`src/rtl/ps2_host_tx.sv`:
```
// Host-to-device PS/2 transmitter: request-to-send, shifts a command byte with odd parity
// on device clock falls, then checks the device ACK. busy inhibits the companion receiver.
module ps2_host_tx #(
    parameter int INHIBIT_CYCLES = 5000,
    parameter int START_TIMEOUT  = 750000,
    parameter int XFER_TIMEOUT   = 100000
) (
    input  logic       clk,
    input  logic       clrn,
    input  logic [7:0] tx_data,
    input  logic       tx_valid,
    output logic       tx_ready,
    input  logic       ps2_clk,
    input  logic       ps2_data,
    output logic       ps2_clk_oe,
    output logic       ps2_data_oe,
    output logic       busy,
    output logic       done,
    output logic [1:0] err_code
);

    localparam int TMAX = (INHIBIT_CYCLES > START_TIMEOUT) ? INHIBIT_CYCLES : START_TIMEOUT;
    localparam int TW   = $clog2(TMAX + 1);
    localparam int XW   = $clog2(XFER_TIMEOUT + 1);

    localparam logic [TW-1:0] INH_PRE    = TW'(INHIBIT_CYCLES - 2);
    localparam logic [TW-1:0] INH_LAST   = TW'(INHIBIT_CYCLES - 1);
    localparam logic [TW-1:0] START_LAST = TW'(START_TIMEOUT - 1);
    localparam logic [XW-1:0] XFER_LAST  = XW'(XFER_TIMEOUT - 1);

    typedef enum logic [2:0] {
        IDLE, INHIBIT, RTS, SEND, ACK, WAIT_IDLE, ERR
    } state_t;

    state_t        state;
    logic [2:0]    clk_sync;
    logic [2:0]    dat_sync;
    logic [8:0]    shift;
    logic [3:0]    bit_cnt;
    logic [TW-1:0] tmr;
    logic [XW-1:0] xfer;
    logic [1:0]    err_tag;
    logic          fall;
    logic          dat_s;

    assign fall     = clk_sync[2] & ~clk_sync[1];
    assign dat_s    = dat_sync[2];
    assign tx_ready = ~busy;

    always_ff @(posedge clk or posedge clrn) begin
        if (clrn) begin
            state       <= IDLE;
            clk_sync    <= '0;
            dat_sync    <= '0;
            shift       <= '0;
            bit_cnt     <= '0;
            tmr         <= '0;
            xfer        <= '0;
            err_tag     <= '0;
            ps2_clk_oe  <= 1'b0;
            ps2_data_oe <= 1'b0;
            busy        <= 1'b0;
            done        <= 1'b0;
            err_code    <= '0;
        end else begin
            clk_sync <= {clk_sync[1:0], ps2_clk};
            dat_sync <= {dat_sync[1:0], ps2_data};
            done     <= 1'b0;
            case (state)
                IDLE: begin
                    busy        <= 1'b0;
                    ps2_clk_oe  <= 1'b0;
                    ps2_data_oe <= 1'b0;
                    if (tx_valid && !busy) begin
                        shift      <= {~^tx_data, tx_data};
                        bit_cnt    <= '0;
                        tmr        <= '0;
                        busy       <= 1'b1;
                        ps2_clk_oe <= 1'b1;
                        state      <= INHIBIT;
                    end
                end
                INHIBIT: begin
                    tmr <= tmr + 1'b1;
                    // Start bit goes low during the last inhibit cycle so RTS begins with data already low.
                    if (tmr == INH_PRE) ps2_data_oe <= 1'b1;
                    if (tmr == INH_LAST) begin
                        ps2_clk_oe  <= 1'b0;
                        ps2_data_oe <= 1'b1;
                        tmr         <= '0;
                        state       <= RTS;
                    end
                end
                RTS: begin
                    if (fall) begin
                        ps2_data_oe <= ~shift[0];
                        shift       <= {1'b1, shift[8:1]};
                        bit_cnt     <= 4'd1;
                        xfer        <= '0;
                        state       <= SEND;
                    end else if (tmr >= START_LAST) begin
                        err_tag     <= 2'b10;
                        ps2_clk_oe  <= 1'b0;
                        ps2_data_oe <= 1'b0;
                        state       <= ERR;
                    end else begin
                        tmr <= tmr + 1'b1;
                    end
                end
                SEND, ACK, WAIT_IDLE: begin
                    if (xfer >= XFER_LAST) begin
                        err_tag     <= 2'b11;
                        ps2_clk_oe  <= 1'b0;
                        ps2_data_oe <= 1'b0;
                        state       <= ERR;
                    end else begin
                        xfer <= xfer + 1'b1;
                        if (state == SEND && fall) begin
                            if (bit_cnt == 4'd9) begin
                                ps2_data_oe <= 1'b0;
                                state       <= ACK;
                            end else begin
                                ps2_data_oe <= ~shift[0];
                                shift       <= {1'b1, shift[8:1]};
                                bit_cnt     <= bit_cnt + 1'b1;
                            end
                        end else if (state == ACK && fall) begin
                            if (!dat_s) begin
                                state <= WAIT_IDLE;
                            end else begin
                                err_tag <= 2'b01;
                                state   <= ERR;
                            end
                        end else if (state == WAIT_IDLE && dat_s && clk_sync[2]) begin
                            done     <= 1'b1;
                            err_code <= 2'b00;
                            state    <= IDLE;
                        end
                    end
                end
                ERR: begin
                    ps2_clk_oe  <= 1'b0;
                    ps2_data_oe <= 1'b0;
                    done        <= 1'b1;
                    err_code    <= err_tag;
                    state       <= IDLE;
                end
                default: state <= IDLE;
            endcase
        end
    end

endmodule

```
`config.mk`:
```
export PLATFORM = ihp-sg13g2
export DESIGN_NAME = ps2_host_tx
export DESIGN_NICKNAME = d
export VERILOG_FILES = /design/src/rtl/ps2_host_tx.sv
export SDC_FILE = /design/constraint.sdc
export NUM_CORES = 1
export LEC_CHECK = 0
export ABC_AREA = 1
export BUFFER_PORTS_ARGS = -buffer_cell sg13g2_buf_2
export CORE_ASPECT_RATIO = 0.8
export CORE_MARGIN = 20
export CORE_UTILIZATION = 50
export DETAILED_ROUTE_END_ITERATION = 8
export HOLD_SLACK_MARGIN = 0.06
export PLACE_DENSITY = 0.71
export RECOVER_POWER = 100
export SYNTH_ARGS = -nofsm -noshare
export SYNTH_HDL_FRONTEND = slang
export SYNTH_SLANG_ARGS = --single-unit
```
`constraint.sdc`:
```
create_clock -name clk -period 1.5 [get_ports clk]
set_clock_uncertainty 0.15 [all_clocks]
set_input_delay 0.075 -clock clk [delete_from_list [all_inputs] [get_ports clk]]
set_output_delay 0.075 -clock clk [all_outputs]
set_load 0.05 [all_outputs]
```
* Word level (Yosys, flattened, before mapping) *
Cells that the tools add are included.

operators by class
  add/subtract/negate cells = 3
  multipliers = 0
  div/mod/pow operators = 0
  magnitude comparators = 2
  equality and inequality tests = 30
  shift-type cells = 0
  muxes and demuxes = 61
  bitwise logic cells = 4
  reductions and logical operators = 24

operator list
  operator                                               number
  two-way mux 20 bit                                     4
  one-hot mux 20 bit (3 select lines)                    1
  two-way mux 9 bit                                      5
  equality test 20 x 13 -> 1 bit, second input constant  2
  two-way mux 17 bit                                     2
  one-hot mux 17 bit (2 select lines)                    1
  two-way mux 3 bit                                      9
  one-hot mux 9 bit (3 select lines)                     1
  inequality test 2 bit, second input constant           13
  two-way mux 2 bit                                      11
  adder 20 x 1 -> 20 bit, second input constant          1
  >= comparator 20 bit, second input constant            1
  two-way mux 4 bit                                      5
  inequality test 3 bit, second input constant           6
  adder 17 x 1 -> 17 bit, second input constant          1
  >= comparator 17 bit, second input constant            1
  two-way mux 1 bit                                      15
  AND reduction 5 bit                                    3
  one-hot mux 3 bit (4 select lines)                     1
  one-hot mux 4 bit (3 select lines)                     1
  AND reduction 6 bit                                    2
  equality test 3 bit, second input constant             3
  one-hot mux 2 bit (2 select lines)                     2
  AND reduction 4 bit                                    2
  other kinds (22)                                       31

storage, ports and cells
  register bits = 67
  bits in latches = 0
  bits in writable memories = 0
  ROM bits = 0
  bits of input ports = 13
  output and inout bits = 7
  word-level logic and storage cells = 137
  memories = 0

* Logic depth before layout (Yosys ltp) *
Gate-level depths: netlist of the first run.

  word-level depth = 8
  gate-level depth with buffers = 17
  gate-level depth less buffers = 16

* Least setup slack after synthesis of the first run *
OpenSTA, ideal clock, no wires.

  path type = register to register
  from = register busy
  to = register tmr[8]
  setup time = 127 ps
  arrival time = 1361 ps
  data required time = 1223 ps
  slack = -138 ps
  cell stages (with the launch flop) = 9
  path buffers = 2
  period minus slack after synthesis = 1638 ps
  cell sequence = dfrbpq_1 -> inv_1 -> a21oi_1 -> nor3_1 -> nor2b_2 -> buf_4 -> buf_4 -> nand3_1 -> o21ai_1

between the ends
  cells in the longest elaborated chain, start to end = 4

ends and longest elaborated chain
  what                                    RTL line  text
  from (decl)                             17        output logic busy,
  from (signal assigned)                  62        busy <= 1'b0;
  from (signal assigned)                  71        busy <= 1'b0;
  from (signal assigned)                  78        busy <= 1'b1;
  logical NOT 1 bit                       74        if (tx_valid && !busy) begin
  logical AND 1 bit                       74
  inequality test 2 bit (no source line)  --
  AND reduction 4 bit (no source line)    --
  to (signal assigned)                    84        tmr <= tmr + 1'b1;
  to (signal assigned)                    107       tmr <= tmr + 1'b1;
  to (decl)                               40        logic [TW-1:0] tmr;

Every way passes these cells.
A chain may end at the register's enable or synchronous reset.

* Final worst setup path of the first run *
  from = register xfer[0]
  to = register shift[7]

between the ends
  cells in the longest elaborated chain, start to end = 3

ends and longest elaborated chain
  what                                    RTL line  text
  from (decl)                             41        logic [XW-1:0] xfer;
  from (signal assigned)                  117       xfer <= xfer + 1'b1;
  >= comparator 17 bit                    111       if (xfer >= XFER_LAST) begin
  inequality test 2 bit (no source line)  --
  AND reduction 6 bit (no source line)    --
  to (signal assigned)                    75        shift <= {~^tx_data, tx_data};
  to (signal assigned)                    97        shift <= {1'b1, shift[8:1]};
  to (signal assigned)                    124       shift <= {1'b1, shift[8:1]};
  to (decl)                               38        logic [8:0] shift;

Every way passes these cells.

==> qor.txt, run 1 <==
outcome - finished, violations left
failing checks - max-fanout violations, negative setup slack
top cell type by total area after synthesis - dfrbpq_1
largest family of logic cells by synthesized area - simple AND/OR/NAND/NOR gates
final-stage net count - 660
Cell Chain, Critical Path - nand2_2 > nor3_2 > buf_2 > nand2_2 > nand3_1 > nand2_1 > nand2_2 > nand2_2 > nand2_2 > nand3_1 > buf_2 > nand3_1 > buf_4 > nand2_2 > o21ai_1
Synth Cell Area - 0.00672 mm²
Top Ports - 20
Vias - 3793
Worst Path Max Fanout - 8
Initial DRT Pass Iterations - 4
hold_ws - 77.1 ps
initial antenna violation count - 0
FMAX - 624 MHz
post-synthesis xor/xnor area fraction - 1.73%
Yosys reg bits - 67
Antenna diodes - 0
core footprint - 0.0127 mm²
Ys Warns - 1
Startpoint Class - register
P_leak - 293 nW
clock buffer depth - 2
clock sinks - 67
FP Rows - 26
remaining global-route overflow - 0
die area - 0.0244 mm²
unrepaired setup endpoints after global routing - true
Simple-Gate Fraction of Synth Area - 30.8%
maxcap violations - 0
Slew headroom - 90.0%
wl on Metal2 - 7.39 mm
cell mode on critical path - nand2_2
DR WL Metal4 - 614 µm
synth cell count leaders - nand2_1, dfrbpq_1, inv_1
CP max stage delay - 190 ps
max-slew violations - 0
top cell type's share of synthesized area - 48.8%
average cell area after synthesis - 14.0 µm²
DR WL/cell - 21.1 µm
clk slew on worst S/H paths - 30 ps
drt initial violations - 172
most frequent cell after synthesis - nand2_1
Die Y - 144 µm
arrival time worst endpoint - 1650 ps
period utilization - 107%
mux cell area share after synthesis - 0%
post-DP HPWL - 9.43 mm
Antenna Nets Post-Route - 0
Tightest Hold Check Type - reg -> reg
worst-skew pair later-pin latency - 330 ps
CP max-delay cell - dfrbpq_2
final worst slack - -103 ps
critical path endpoint category - register
vias per cell - 5.76
Final Hold Violating Endpoints - 0
Final min period - 1600 ps
power density over the cells - 825 mW/mm²
total CTS buffers - 17
TNS Setup - -3030 ps
CTS root buf - buf_4
# fillers - 583
share of layout cells above drive strength 1 - 25.8%
max-fanout violation count - 1
drt total wl - 13.9 mm
sequential area share after synthesis - 48.8%
WL Metal3 - 5.88 mm
TAP cells - 0
measured slew at the worst slew-check pin - 252 ps
PortBufs - 19
H-Tree Level Count - 4
global placer's final weighted congestion - 0.513
endpoints failing setup - 55
Global Route Usage Sum - 7.46%
Peak VDD IR - 0.0132 V
post-synthesis cell type count - 27
largest net degree at the start of global routing - 17
net count after synthesis - 494
Synth Instances - 481
total power - 7.46 mW
synthesized-area fraction occupied by ao, oa, aoi and oai cells - 11.2%
Worst EP required - 1550 ps
synth top area cells - dfrbpq_1, nand2_1, o21ai_1, inv_1, nor2_1
die width - 170 µm
Area growth, synth to finish - 34.6%
Crit Path Class - reg -> reg
vias in the first global route - 3727
Primary FF master, synth - dfrbpq_1
initial core utilization - 53.0%
CTS tree - built
DRC - 0
first-pass GRT wire length - 21.0 mm
power breakdown:
part	total, mW	switching [mW]	internal [mW]
Clock	1.36	0.533	0.829
Combinational	2.97	1.62	1.35
Sequential	3.13	0.162	2.97
Total	7.46	2.32	5.15
sequential cells by signal (all words and copies together) (netlist names):
name,count
tmr,20
xfer,17
shift,9
bit_cnt,4
clk_sync,3
dat_sync,3
state,3
err_code,2
err_tag,2
busy,1
done,1
ps2_clk_oe,1
ps2_data_oe,1
final timing paths:
kind	depth (start not counted)	start	slack [ps]	to
max	15	xfer[0]	-100	shift[7]
min reg2reg	0	clk_sync[1]	80	clk_sync[2]
max reg2reg	15	xfer[0]	-100	shift[7]
min	0	clk_sync[1]	80	clk_sync[2]
max in group asynchronous	5	clrn	390	err_code[0]
min in group asynchronous	3	clrn	290	xfer[12]
routing by layer:
metal	vias to the layer above	share of wire, %	GRT usage (%)
Metal5	-	0.16	0
Metal2	1711	53	18.5
Metal3	112	42	12.1
Metal4	3	4.4	0.175
Metal1	1967	-	-
metrics by stage:
step / cells / util, % / setup slack (ps) / cell area, µm²
2_1_floorplan: 481 / - / -35.7 / 6730
3_3_place_gp: 582 / 59.1 / -2.27 / 7500
3_5_place_dp: 582 / 59.1 / -66.1 / 7500
4_1_cts: 641 / 66.5 / -41.4 / 8440
5_1_grt: 658 / 71.3 / -231 / 9050
6_report: 658 / 71.3 / -103 / 9050
cell usage in the layout (no fill, tap or decap), drive strengths merged, types with 6 or more instances in the layout:
cell	synthesis	final
inv	69	82
buf	12	159
a21oi	31	31
nand3	37	37
o21ai	48	48
dfrbpq	67	67
nor3	20	20
nand2b	15	15
nand2	91	91
dlygate4sd3	0	17
nor2b	6	6
nor2	50	50
nand4	11	11
timing repair:
action                                  CTS  global route
endpoints found under the setup margin   47            60
endpoints found under the hold margin    25             0
setup buffers                            12            21
resized for setup                        26            99
pin swaps                                 7            31
hold buffers                             17             0
cell type report:
type	instances	area (µm²)	area share [%]
Inverter	69	399	4.41
Clock inverter	13	70.8	0.782
Sequential cell	67	3300	36.5
Timing Repair Buffer	159	1630	18.0
Multi-Input combinational cell	333	3260	36.0
Clock buffer	17	392	4.33
worst max-delay path: cells and delay by family (launching register included):
kind / cells / cell delay [ps]
and+or+nand+nor: 11 / 710
buffers and inverters: 3 / 370
DFF: 1 / 190
AOI/OAI and AO/OA: 1 / 50
cells by family after synthesis:
logic type / Yosys count
buffers and inverters: 81
AND/OR/NAND/NOR: 243
AO/OA/AOI/OAI: 82
flip-flops: 67
XOR/XNOR: 8
No activity file was read; power rests on OpenSTA's default activity.
==> inputs of run 2 (changes only) <==
- CORE_ASPECT_RATIO: 0.8 -> unset
- PLACE_DENSITY: 0.71 -> 0.8
==> run 2 against run 1 <==
  * The flow still finishes with violations (max-fanout violations, negative setup slack)
  * Total power down 0.67%
  * Design area up 0.22%
  * Die area down 0.24%
  * Utilization up 0.21 points
  * Non-clock buffer count up 2
  * Clock power about the same
  * Hold slack worse by 4.1 ps
  * Final cell count up 0.30%
  * Via count up 3.4%
  * Maximum frequency down 2.9%
  * Setup slack worse by 48 ps
  * Sequential power about the same
  * Largest cell class unchanged
  * Largest power group unchanged
  * Highest routed layer is now Metal4
==> qor.txt, run 2 (synthesized netlist as in run 1, its figures left out) <==
outcome - finished, violations left
failing checks - max-fanout violations, negative setup slack
die area - 0.0243 mm² (-0.24%)
clk slew on worst S/H paths - 30 ps (about the same)
Cell Chain, Critical Path - nand2_2 > nor3_2 > nand2_2 > nand3_1 > nand2_1 > nand2_2 > nand2_2 > nand2_2 > nand3_1 > nand3_1 > buf_4 > buf_16 > nand2_2 > o21ai_1
CP max stage delay - 190 ps (about the same)
critical path endpoint category - register
clock buffer depth - 2 (unchanged)
core footprint - 0.0127 mm² (about the same)
Area growth, synth to finish - 34.9%
vias per cell - 5.94 (+3.1%)
CTS tree - built
TAP cells - 0 (unchanged)
Top Ports - 20 (unchanged)
Crit Path Class - reg -> reg
arrival time worst endpoint - 1700 ps (+50 ps)
largest registers - tmr x20, xfer x17, shift x9
Largest Register - tmr
Largest register FFs - 20 (unchanged)
Final min period - 1650 ps (+48.0 ps)
Vias - 3921 (+3.4%)
largest net degree at the start of global routing - 17 (unchanged)
commonest non-fill, non-tap cell in the layout - buf_1
DRC - 0 (unchanged)
FMAX - 606 MHz (-2.9%)
global placer's final weighted congestion - 0.530 (+3.3%)
Startpoint Class - register
CP max-delay cell - dfrbpq_2
CTS root buf - buf_4
clock sinks - 67 (unchanged)
WP buf/inv - 2 (-1)
drt initial violations - 235 (+37%)
FP Rows - 29 (+12%)
Final Hold Violating Endpoints - 0 (unchanged)
period utilization - 110% (+3.2 points)
Tightest Hold Check Type - reg -> reg
share of layout cells above drive strength 1 - 25.8% (-0.078 points)
final-stage net count - 662 (+0.30%)
post-DP HPWL - 9.64 mm (+2.2%)
P_leak - 297 nW (+1.4%)
Worst Path Max Fanout - 8 (unchanged)
Non-Filler Instances - 660 (+0.30%)
power density over the cells - 818 mW/mm² (-0.89%)
Slew headroom - 90.4% (+0.48 points)
H-Tree Level Count - 4 (unchanged)
DR WL/cell - 22.3 µm (+5.5%)
vias in the first global route - 3734 (+0.19%)
total CTS buffers - 17 (unchanged)
Antenna diodes - 0 (unchanged)
max-slew violations - 0 (unchanged)
Die Y - 156 µm (+8.5%)
remaining global-route overflow - 0 (unchanged)
Worst EP required - 1550 ps (about the same)
Initial DRT Pass Iterations - 4 (unchanged)
PortBufs - 19 (unchanged)
CP top delay family - simple AND/OR/NAND/NOR gates
measured slew at the worst slew-check pin - 239 ps (-12.1 ps)
Peak VDD IR - 0.0105 V (-21%)
unrepaired setup endpoints after global routing - true
drt total wl - 14.7 mm (+5.8%)
first-pass GRT wire length - 22.0 mm (+5.0%)
placed insts - 579 (-0.52%)
final worst slack - -151 ps (-48.0 ps)
initial antenna violation count - 0 (unchanged)
Global Route Usage Sum - 7.87% (+0.40 points)
commonest cells after routing, fill and taps aside - buf_1, inv_1, dfrbpq_1
endpoints failing setup - 52 (-5.5%)
die width - 156 µm (-8.1%)
TNS Setup - -4260 ps (-1220 ps)
initial core utilization - 53.0% (about the same)
Antenna Nets Post-Route - 0 (unchanged)
maxcap violations - 0 (unchanged)
cell mode on critical path - nand2_2
worst-skew pair later-pin latency - 340 ps (about the same)
max-fanout violation count - 1 (unchanged)
==> run 2: final cells by class <==
class,instances,area (µm²)
Fill cell,557,3610
Sequential cell,67,3300
Multi-Input combinational cell,333,3270
Timing Repair Buffer,161,1630
Inverter,69,408
Clock buffer,17,392
Clock inverter,13,70.8
==> run 2: path summary, 6_finish.rpt <==
path                               endpoint  slack [ps]  cells after the start         from
worst min-delay path            clk_sync[2]          70                      0  clk_sync[1]
max in group asynchronous          xfer[16]         420                      5         clrn
worst min register to register  clk_sync[2]          70                      0  clk_sync[1]
worst max register to register     shift[2]        -150                     14      xfer[0]
worst max-delay path               shift[2]        -150                     14      xfer[0]
min in group asynchronous           tmr[19]         320                      3         clrn
==> run 2: where the power goes <==
group	internal, mW	switching, mW
Combinational	1.30	1.63
Clock	0.829	0.526
Sequential	2.97	0.171
==> run 2: per-stage QoR <==
stage	setup WS (ps)	utilization [%]	total power [mW]	area, µm²	hold WS (ps)
finish	-151	71.5	7.41	9070	73.0
global route	-291	71.5	7.78	9070	81.6
CTS	-49.8	67.3	6.81	8530	80.6
detailed placement	-75.5	58.9	5.19	7470	16.4
global placement	-12.1	58.9	5.08	7470	16.5
floorplan	-35.7	-	4.51	6730	-42.8
==> run 2: metal layers <==
metal	track usage (%)	vias to the layer above	wire [µm]
Metal1	-	1970	-
Metal2	22.0	1777	8400
Metal3	10.9	174	5280
Metal4	0	0	1030
Metal5	0	-	0
==> run 2: what timing repair did <==
item | 4_1_cts | 5_1_grt
setup buffers | 45 | 20
pin swaps | 19 | 31
setup endpoints to repair | 53 | 60
hold endpoints to repair | 24 | 0
hold buffers | 17 | 0
gates resized for setup | 47 | 85
==> run 2: worst reg2reg max path, stage by stage (launching register included) <==
cell and delay, ps:
dfrbpq_2 190, nand2_2 60, nor3_2 160, nand2_2 70, nand3_1 60, nand2_1 90, nand2_2 50, nand2_2 50
nand2_2 40, nand3_1 150, nand3_1 130, buf_4 150, buf_16 80, nand2_2 40, o21ai_1 40
==> inputs of run 3 (changes only) <==
- BUFFER_PORTS_ARGS: -buffer_cell sg13g2_buf_2 -> unset
- DONT_BUFFER_PORTS: unset -> 1
- PLACE_DENSITY: 0.8 -> 0.78
==> run 3 against run 2 <==
  * The run still ends with max-fanout violations, negative setup slack unresolved
  * First-iteration DRC count grew 20%
  * Maximum frequency grew 4.9%
  * Non-clock buffer count shrank 15
  * Global-route usage shrank 0.24 points
  * Register-to-register slack gained 80 ps
  * Die area is the same
  * Sequential power grew 3%
  * Total power grew 0.69%
  * Final cell count shrank 2.0%
  * Sequential share of layout area grew 0.27 points
  * Clock-buffer cell count grew 2
  * Utilization shrank 0.37 points
  * Critical path type unchanged
  * Largest cell class unchanged
==> qor.txt, run 3 (synthesized netlist as in run 1, its figures left out) <==
DR WL/cell - 22.3 µm (+0.18%)
Die Y - 156 µm (unchanged)
final worst slack - -73.7 ps (+77.5 ps)
DRC - 0 (unchanged)
Crit Path Class - reg -> reg
initial core utilization - 53.0% (unchanged)
CP max stage delay - 190 ps (about the same)
Largest register FFs - 20 (unchanged)
Peak VDD IR - 0.0104 V (-0.37%)
remaining global-route overflow - 0 (unchanged)
Slew headroom - 89.5% (-0.92 points)
Worst Path Max Fanout - 3 (-5)
largest registers - tmr x20, xfer x17, shift x9
largest net degree at the start of global routing - 17 (unchanged)
commonest cells after routing, fill and taps aside - buf_1, inv_1, dfrbpq_1
Worst EP required - 1570 ps (+20 ps)
period utilization - 105% (-5.2 points)
WP buf/inv - 4 (+2)
FMAX - 635 MHz (+4.9%)
Top Ports - 20 (unchanged)
critical path endpoint category - register
clk slew on worst S/H paths - 30 ps (about the same)
die width - 156 µm (unchanged)
H-Tree Level Count - 4 (unchanged)
Largest Register - tmr
Tightest Hold Check Type - reg -> reg
TAP cells - 0 (unchanged)
CP top delay family - simple AND/OR/NAND/NOR gates
worst-skew pair later-pin latency - 330 ps (about the same)
first-pass GRT wire length - 21.6 mm (-2.1%)
cell mode on critical path - nor3_2
clock buffer depth - 2 (unchanged)
CTS tree - built
Final min period - 1570 ps (-77.5 ps)
Initial DRT Pass Iterations - 4 (unchanged)
unrepaired setup endpoints after global routing - true
final-stage net count - 647 (-2.3%)
max-slew violations - 0 (unchanged)
measured slew at the worst slew-check pin - 262 ps (+23.0 ps)
Vias - 3938 (+0.43%)
power density over the cells - 828 mW/mm² (+1.2%)
placed insts - 557 (-3.8%)
outcome - finished, violations left
Startpoint Class - register
vias per cell - 6.09 (+2.5%)
Cell Chain, Critical Path - nand3_1 > buf_1 > nor3_2 > nand4_1 > nor3_2 > buf_2 > inv_2 > nor3_2 > nand2_2 > inv_2 > nand2_2 > and2_1
failing checks - max-fanout violations, negative setup slack
total CTS buffers - 17 (unchanged)
endpoints failing setup - 27 (-48%)
core footprint - 0.0127 mm² (unchanged)
Global Route Usage Sum - 7.63% (-0.24 points)
drt total wl - 14.4 mm (-1.8%)
CP max-delay cell - dfrbpq_1
Area growth, synth to finish - 34.2%
post-DP HPWL - 9.09 mm (-5.7%)
P_leak - 299 nW (+0.71%)
FP Rows - 29 (unchanged)
Final Hold Violating Endpoints - 0 (unchanged)
die area - 0.0243 mm² (unchanged)
post-layout util - 71.1% (-0.37 points)
arrival time worst endpoint - 1640 ps (-60 ps)
Non-Filler Instances - 647 (-2.0%)
# fillers - 564 (+1.3%)
initial antenna violation count - 0 (unchanged)
commonest non-fill, non-tap cell in the layout - buf_1
pre-CTS WS - -46.3 ps (+29.2 ps)
Antenna Nets Post-Route - 0 (unchanged)
vias in the first global route - 3585 (-4.0%)
drt initial violations - 282 (+20%)
max-fanout violation count - 1 (unchanged)
maxcap violations - 0 (unchanged)
clock sinks - 67 (unchanged)
global placer's final weighted congestion - 0.497 (-6.1%)
PortBufs - 0 (-19)
CTS root buf - buf_4
share of layout cells above drive strength 1 - 26.1% (+0.36 points)
Antenna diodes - 0 (unchanged)
[run 3: cell types whose count changed in the layout (fill, tap and decap cells not counted), sizes merged]
cell and delta:
buf -13
[run 3: cell type report]
cell class | instances | area, µm² | share of cell area (%)
Clock inverter | 13 | 70.8 | 0.785
Sequential cell | 67 | 3310 | 36.7
Inverter | 69 | 412 | 4.57
Clock buffer | 19 | 406 | 4.51
Multi-Input combinational cell | 333 | 3290 | 36.5
Timing Repair Buffer | 146 | 1530 | 17.0
[run 3: metal layers]
layer	part of all wire, %	global-route usage (%)	wire, µm	up-vias
Metal5	0.014	0	2	-
Metal3	38	10.6	5480	172
Metal2	55	21.3	8010	1818
Metal1	-	-	-	1946
Metal4	6.6	0.0380	949	2
[run 3: final timing paths]
kind                       cells after the start           to  slack (ps)   startpoint
max                                           12      tmr[13]         -70       tmr[2]
min in group asynchronous                      2     shift[0]         230         clrn
min                                            0  clk_sync[2]          70  clk_sync[1]
min reg2reg                                    0  clk_sync[2]          70  clk_sync[1]
max reg2reg                                   12      tmr[13]         -70       tmr[2]
max in group asynchronous                      4       tmr[9]         450         clrn
[run 3: where the power goes]
group / switching [mW] / internal, mW
clock network: 0.525 / 0.844
logic: 1.54 / 1.33
registers: 0.258 / 2.97
total: 2.32 / 5.14
[run 3: metrics by stage]
step                      cell area, µm²  setup TNS [ps]  power [mW]  hold WS, ps
final                               9020            -883        7.47         67.3
after global routing                9020           -5810        7.85         71.5
after global placement              7330           -8.62        5.15        -42.6
after CTS                           8390           -98.4        6.82         66.6
after floorplan                     6730           -57.6        4.51        -42.8
after detailed placement            7330            -429        5.25        -42.6
[run 3: what timing repair did]
| action | in CTS | in global routing |
|---|---|---|
| resized for setup | 26 | 109 |
| pin swaps | 8 | 38 |
| setup buffers | 26 | 21 |
| hold buffers | 17 | 0 |
| setup endpoints to repair | 35 | 59 |
| gates cloned | 0 | 0 |
| hold endpoints to repair | 62 | 0 |
